File: src/rtl/tdm_demux_sched.sv
// Round-robin TDM scheduler for the 1x8 demux path: steers each accepted serial bit
// to the next enabled channel, holds a per-channel data bank and counts completed frames.
module tdm_demux_sched #(
  parameter int NCH  = 8,
  parameter int SELW = 3,
  parameter int CNTW = 8
) (
  input  logic            clk,
  input  logic            rst,
  input  logic            en,
  input  logic [NCH-1:0]  ch_mask,
  input  logic            I,
  input  logic            in_valid,
  output logic            in_ready,
  output logic [SELW-1:0] s,
  output logic [NCH-1:0]  y,
  output logic [NCH-1:0]  y_valid,
  output logic            frame_done,
  output logic [CNTW-1:0] frame_cnt
);

  typedef enum logic {IDLE = 1'b0, RUN = 1'b1} state_t;

  state_t          state_q, state_d;
  logic [SELW-1:0] s_q, s_d;
  logic [NCH-1:0]  y_q, y_d;
  logic [NCH-1:0]  y_valid_q, y_valid_d;
  logic            frame_done_q, frame_done_d;
  logic [CNTW-1:0] frame_cnt_q, frame_cnt_d;
  logic [NCH-1:0]  mask_q, mask_d;
  logic            last_ch_s;

  function automatic logic [SELW-1:0] lowest_bit(input logic [NCH-1:0] m);
    logic [SELW-1:0] r;
    r = {SELW{1'b0}};
    for (int i = NCH - 1; i >= 0; i--) begin
      if (m[i]) r = i[SELW-1:0];
    end
    return r;
  endfunction

  // Lowest set bit strictly above cur; gaps in the mask collapse to one step.
  function automatic logic [SELW-1:0] next_bit(input logic [NCH-1:0] m, input logic [SELW-1:0] cur);
    logic [SELW-1:0] r;
    r = cur;
    for (int i = NCH - 1; i >= 0; i--) begin
      if (m[i] && (i > int'(cur))) r = i[SELW-1:0];
    end
    return r;
  endfunction

  assign last_ch_s = ((mask_q >> s_q) == {{(NCH-1){1'b0}}, 1'b1});

  // Next-state computation for the scheduler and its output registers.
  always_comb begin
    state_d      = state_q;
    s_d          = s_q;
    y_d          = y_q;
    y_valid_d    = {NCH{1'b0}};
    frame_done_d = 1'b0;
    frame_cnt_d  = frame_cnt_q;
    mask_d       = mask_q;
    case (state_q)
      IDLE: begin
        if (en && (ch_mask != {NCH{1'b0}})) begin
          state_d = RUN;
          mask_d  = ch_mask;
          s_d     = lowest_bit(ch_mask);
        end else begin
          state_d = IDLE;
        end
      end
      RUN: begin
        if (in_valid) begin
          y_d[s_q]  = I;
          y_valid_d = {{(NCH-1){1'b0}}, 1'b1} << s_q;
          if (last_ch_s) begin
            frame_done_d = 1'b1;
            frame_cnt_d  = frame_cnt_q + {{(CNTW-1){1'b0}}, 1'b1};
            if (en && (ch_mask != {NCH{1'b0}})) begin
              mask_d = ch_mask;
              s_d    = lowest_bit(ch_mask);
            end else begin
              state_d = IDLE;
              s_d     = {SELW{1'b0}};
            end
          end else begin
            s_d = next_bit(mask_q, s_q);
          end
        end else begin
          s_d = s_q;
        end
      end
      default: begin
        state_d = IDLE;
        s_d     = {SELW{1'b0}};
      end
    endcase
  end

  // State and output registers with synchronous reset.
  always_ff @(posedge clk) begin
    if (rst) begin
      state_q      <= IDLE;
      s_q          <= {SELW{1'b0}};
      y_q          <= {NCH{1'b0}};
      y_valid_q    <= {NCH{1'b0}};
      frame_done_q <= 1'b0;
      frame_cnt_q  <= {CNTW{1'b0}};
      mask_q       <= {NCH{1'b0}};
    end else begin
      state_q      <= state_d;
      s_q          <= s_d;
      y_q          <= y_d;
      y_valid_q    <= y_valid_d;
      frame_done_q <= frame_done_d;
      frame_cnt_q  <= frame_cnt_d;
      mask_q       <= mask_d;
    end
  end

  assign in_ready   = (state_q == RUN);
  assign s          = s_q;
  assign y          = y_q;
  assign y_valid    = y_valid_q;
  assign frame_done = frame_done_q;
  assign frame_cnt  = frame_cnt_q;

endmodule

File: config.mk
export PLATFORM = asap7
export DESIGN_NAME = tdm_demux_sched
export DESIGN_NICKNAME = d
export VERILOG_FILES = /design/src/rtl/tdm_demux_sched.sv
export SDC_FILE = /design/constraint.sdc
export NUM_CORES = 1
export LEC_CHECK = 0
export ABC_AREA = 1
export BUFFER_PORTS_ARGS = -buffer_cell BUFx2_ASAP7_75t_R
export CAP_MARGIN = 20
export CORE_MARGIN = 1
export CORE_UTILIZATION = 39
export CORNER = WC
export CTS_BUF_LIST = BUFx2_ASAP7_75t_R
export CTS_CLUSTER_SIZE = 20
export DETAILED_ROUTE_END_ITERATION = 12
export GPL_TIMING_DRIVEN = 0
export PLACE_DENSITY = 0.66
export SLEW_MARGIN = 20
export SYNTH_ARGS = -nofsm -noshare
export SYNTH_HDL_FRONTEND = slang
export SYNTH_SLANG_ARGS = --single-unit
File: constraint.sdc
# times in ps, capacitances in fF
create_clock -name clk -period 440 [get_ports clk]
set_input_delay 44 -clock clk [delete_from_list [all_inputs] [get_ports clk]]
set_output_delay 44 -clock clk [all_outputs]
set_load 10 [all_outputs]
==> results list <==
- Capturing element type of the critical path: flop
- Signed area change from the synthesized netlist to the final layout: 26.5%
- Ant diodes: 0
- Number of cell rows: 34
- Detailed Place HPWL: 500 um
- Along the worst path, the maximum fanout reaches 5.
* Starting density of the core: 0.408
- Commonest cells after routing, fill and taps aside: BUFx2_ASAP7_75t_R (65), INVx1_ASAP7_75t_R (45), DFFHQNx1_ASAP7_75t_R (37), AOI21x1_ASAP7_75t_R (26), OAI21x1_ASAP7_75t_R (21)
* Synthesized instance count: 295
- Clock transition at the register clock pins on the worst setup and hold paths after CTS: 59 ps
- The number of global-route vias before repair is 2459.
- Largest buffer count on any clock path: 2
- Upper clock frequency limit: 2100 MHz
* WS Path Type: flop to flop
- Max rail drop VDD: 0.00121 V
- Flops & latches, synth: 37
- The layout has 478 filler cells.
- Across every metal layer, demand over resource in global routing totals 0.0621.
- Clock insertion delay at the later pin of the skew report: 82 ps
* Register share of total power: 0.403
- Net switching power of the design: 0.0000802 W
- For this run, design rule violations remaining after detail routing come to 0.
* Final slew viol count: 0
- The most critical setup path has its endpoint at mask_q[0].
- Post-synth cell types: 33
- Leading cell type in the layout, fill and taps excluded: BUFx2_ASAP7_75t_R
* Hold_ws: 6.05 ps
* Vias after detailed routing: 2502
- At the worst endpoint, the required time is 500 ps.
* Slack of the critical path: -35.5 ps
- The worst register-to-register path ends at mask_q[0].
* Cell Int Power: 0.000128 W
* RSZ-0062 raised after global routing: true
- Summed over all instances, the cell type with the most area after synthesis is DFFHQNx1_ASAP7_75t_R.
- For this design the static power due to leakage is 626 nW.
* Final worst-path cycle share: 1.08
- During placement, the flow inserted port buffers numbering 40.
* Area of the mapped netlist: 35.4 um^2
- Register area share after synthesis: 0.305
- Wire length of the first global-routing pass: 1.09 mm
* Vertical die dimension: 11.5 um
- At the end of the flow, the number of nets in the layout was 382.
* Wire length per cell after detailed routing: 1.47 um
- In this run, the number of DRC markers left after iteration 0 of detailed routing was 29.
* Combinational Power Share: 0.407
- Measured along the x axis, the die boundary spans 11.5 um.
- Worst reg2reg startpoint: s[0]
- For the pin with the worst max-slew slack, the measured transition is 88.6 ps.
- TritonCTS built the clock tree.
- Power density cells: 4660 nW/um^2
* Final Critical Period: 476 ps
- Between clock sinks in the finished design, the worst skew comes to 7.54 ps.
- Dividing the detail-routed via count by the number of cells gives 5.71.
- Failing checks: negative setup slack
- Path class of the lowest-slack min-delay path: input port to flop
* WP data arrival: 535 ps
- Remaining number of nets flagged by the antenna check after routing: 0
- In the final layout, the share of cells above drive strength 1 is 0.481.
* Number of max-cap violations: 0
* DRT Wirelength: 642 um
- Element type at the critical path start: flop
- Measured in cells, the most critical reg-to-reg path has a length of 13.
- Setup slack on the worst reg-to-reg path comes out at -36 ps.
* Switching power as a share of total power: 0.385
* Root Buffer Master: BUFx2_ASAP7_75t_R
- Number of hold violations in the final report: 0
* Total setup violations reported at the end of the flow: 20
* Share of total power in the clock network: 0.190
- Pin count of the biggest net entering global routing: 13
* Die Area: 133 um^2
- Overall power consumption after layout is estimated at 0.000209 W.
- Drt first pass iters: 4
* Max H-tree Level: 2
- Startpoint of the lowest-slack hold path: I
- Sorting the synthesized cells by area gives the leading types as DFFHQNx1_ASAP7_75t_R (31%), AOI21x1_ASAP7_75t_R (8.6%), OAI21x1_ASAP7_75t_R (6.9%), INVx1_ASAP7_75t_R (5.9%), NAND2x1_ASAP7_75t_R (5.7%).
* Result of the run: complete, but fails checks
- The congestion estimate from routability-driven global placement came to 0.535.
* GR Overflow Total: 0
- Counting every net in the synthesized netlist gives 308.
- The core region is 86.8 um^2.
* Origin of the worst setup path: s[0]
* Clock buffer count from CTS: 5
- Synthesized area per cell: 0.120 um^2
- Of the post-synthesis cell area, the dominant cell type holds 0.305.
- Top-level port count: 42
- For this run, the number of Yosys warnings is 1.
- The worst pin sits at a relative slew slack of 0.723.
- The clock net in this run drives a total of 37 sinks.
==> flip-flops by register name, indices dropped and copies added (netlist names) <==
register	count
frame_cnt	8
s	3
in_ready	1
frame_done	1
y_valid	8
mask_q	8
y	8
==> cells by family after synthesis <==
logic type | Yosys count | share of synthesized area
AO/OA/AOI/OAI | 78 | 0.249
XOR/XNOR | 4 | 0.0181
buffers and inverters | 72 | 0.123
flip-flops | 37 | 0.305
AND/OR/NAND/NOR | 104 | 0.305
==> layout make-up <==
cell class | count | area, um^2 | area share
clock inverters | 3 | 0.219 | 0.00489
multi-input cells | 186 | 21.2 | 0.475
clock buffers | 5 | 0.365 | 0.00815
inverters | 59 | 2.92 | 0.0652
flip-flops and latches | 37 | 10.8 | 0.241
plain buffers | 13 | 1.62 | 0.0362
repair buffers | 67 | 5.60 | 0.125
well taps | 68 | 1.98 | 0.0443
==> worst max-delay path, cell delays in order, from the launching register on <==
cell                  delay [ps]
DFFHQNx1_ASAP7_75t_R          91
BUFx6f_ASAP7_75t_R            38
BUFx6f_ASAP7_75t_R            34
NAND2x2_ASAP7_75t_R           15
AOI21x1_ASAP7_75t_R           25
INVx1_ASAP7_75t_R             19
AOI21x1_ASAP7_75t_R           27
NOR2x2_ASAP7_75t_R            24
NOR2x2_ASAP7_75t_R            27
NAND3x1_ASAP7_75t_R           20
AOI21x1_ASAP7_75t_R           47
BUFx6f_ASAP7_75t_R            48
OAI21x1_ASAP7_75t_R           21
NOR2x2_ASAP7_75t_R            16
==> worst min-delay path by stage <==
| stage | to | slack, ps | depth (start not counted) |
|---|---|---|---|
| 6_report | y[0] | 6 | 2 |
| 5_1_grt | y[0] | 1 | 2 |
| 4_1_cts | y[0] | 6 | 2 |
| 3_5_place_dp | mask_q[6] | 87 | 2 |
| 3_3_place_gp | mask_q[6] | 87 | 2 |
| 2_1_floorplan | mask_q[6] | 54 | 2 |
==> per-stage QoR <==
step	setup TNS (ps)	setup slack, ps	cell area (um^2)	util	std cells
after detailed placement	-835	-55.5	40.7	0.469	403
after CTS	-467	-33.6	43.8	0.505	434
after global placement	-790	-53.8	40.7	0.469	403
after floorplan	-678	-47.2	35.8	-	295
final	-532	-35.5	44.7	0.516	438
after global routing	-762	-47.3	44.7	0.516	438
==> synthesized netlist by cell type <==
cell / instances
OA211x2_ASAP7_75t_R: 4
BUFx6f_ASAP7_75t_R: 2
OAI21x1_ASAP7_75t_R: 21
NAND2x2_ASAP7_75t_R: 9
DFFHQNx1_ASAP7_75t_R: 37
AOI21x1_ASAP7_75t_R: 26
INVx1_ASAP7_75t_R: 48
BUFx12f_ASAP7_75t_R: 2
OA21x2_ASAP7_75t_R: 17
AND2x2_ASAP7_75t_R: 18
INVx3_ASAP7_75t_R: 2
AND5x1_ASAP7_75t_R: 1
XOR2x2_ASAP7_75t_R: 4
OR2x2_ASAP7_75t_R: 1
OR3x1_ASAP7_75t_R: 4
BUFx2_ASAP7_75t_R: 6
AOI22x1_ASAP7_75t_R: 1
NAND2x1_ASAP7_75t_R: 23
AO32x1_ASAP7_75t_R: 1
AND3x1_ASAP7_75t_R: 12
INVx2_ASAP7_75t_R: 8
AND3x4_ASAP7_75t_R: 1
INVx5_ASAP7_75t_R: 1
AO21x1_ASAP7_75t_R: 6
BUFx3_ASAP7_75t_R: 2
BUFx4_ASAP7_75t_R: 1
NOR3x1_ASAP7_75t_R: 1
NAND3x1_ASAP7_75t_R: 3
NOR2x1_ASAP7_75t_R: 18
AOI211x1_ASAP7_75t_R: 2
AND2x4_ASAP7_75t_R: 2
OR4x1_ASAP7_75t_R: 1
NOR2x2_ASAP7_75t_R: 10
==> per-layer routing <==
| metal | global-route usage | routed length [um] | share of wire | vias to the layer above |
|---|---|---|---|---|
| M2 | 0.139 | 272 | 0.42 | 1310 |
| M4 | 0.0182 | 34 | 0.053 | 30 |
| M1 | - | - | - | 1073 |
| M6 | 0 | 0 | 0 | 0 |
| M3 | 0.124 | 309 | 0.48 | 89 |
| M7 | 0 | 0 | 0 | - |
| M5 | 0.0210 | 26 | 0.040 | 0 |
==> power groups by stage <==
stage / clock (W) / sequential (W) / combinational [W]
2_1_floorplan: 0 / 0.0000880 / 0.0000603
3_3_place_gp: 0 / 0.0000882 / 0.0000695
3_5_place_dp: 0 / 0.0000882 / 0.0000699
4_1_cts: 0.0000402 / 0.0000841 / 0.0000824
5_1_grt: 0.0000425 / 0.0000843 / 0.0000885
6_report: 0.0000397 / 0.0000841 / 0.0000848
==> timing repair <==
item	CTS	global route
setup buffers	17	4
gates cloned	3	0
pin swaps	14	6
endpoints found under the setup margin	21	21
resized for setup	17	15
hold buffers	3	0
hold endpoints to repair	6	0
No activity file was read; power rests on OpenSTA's default activity.
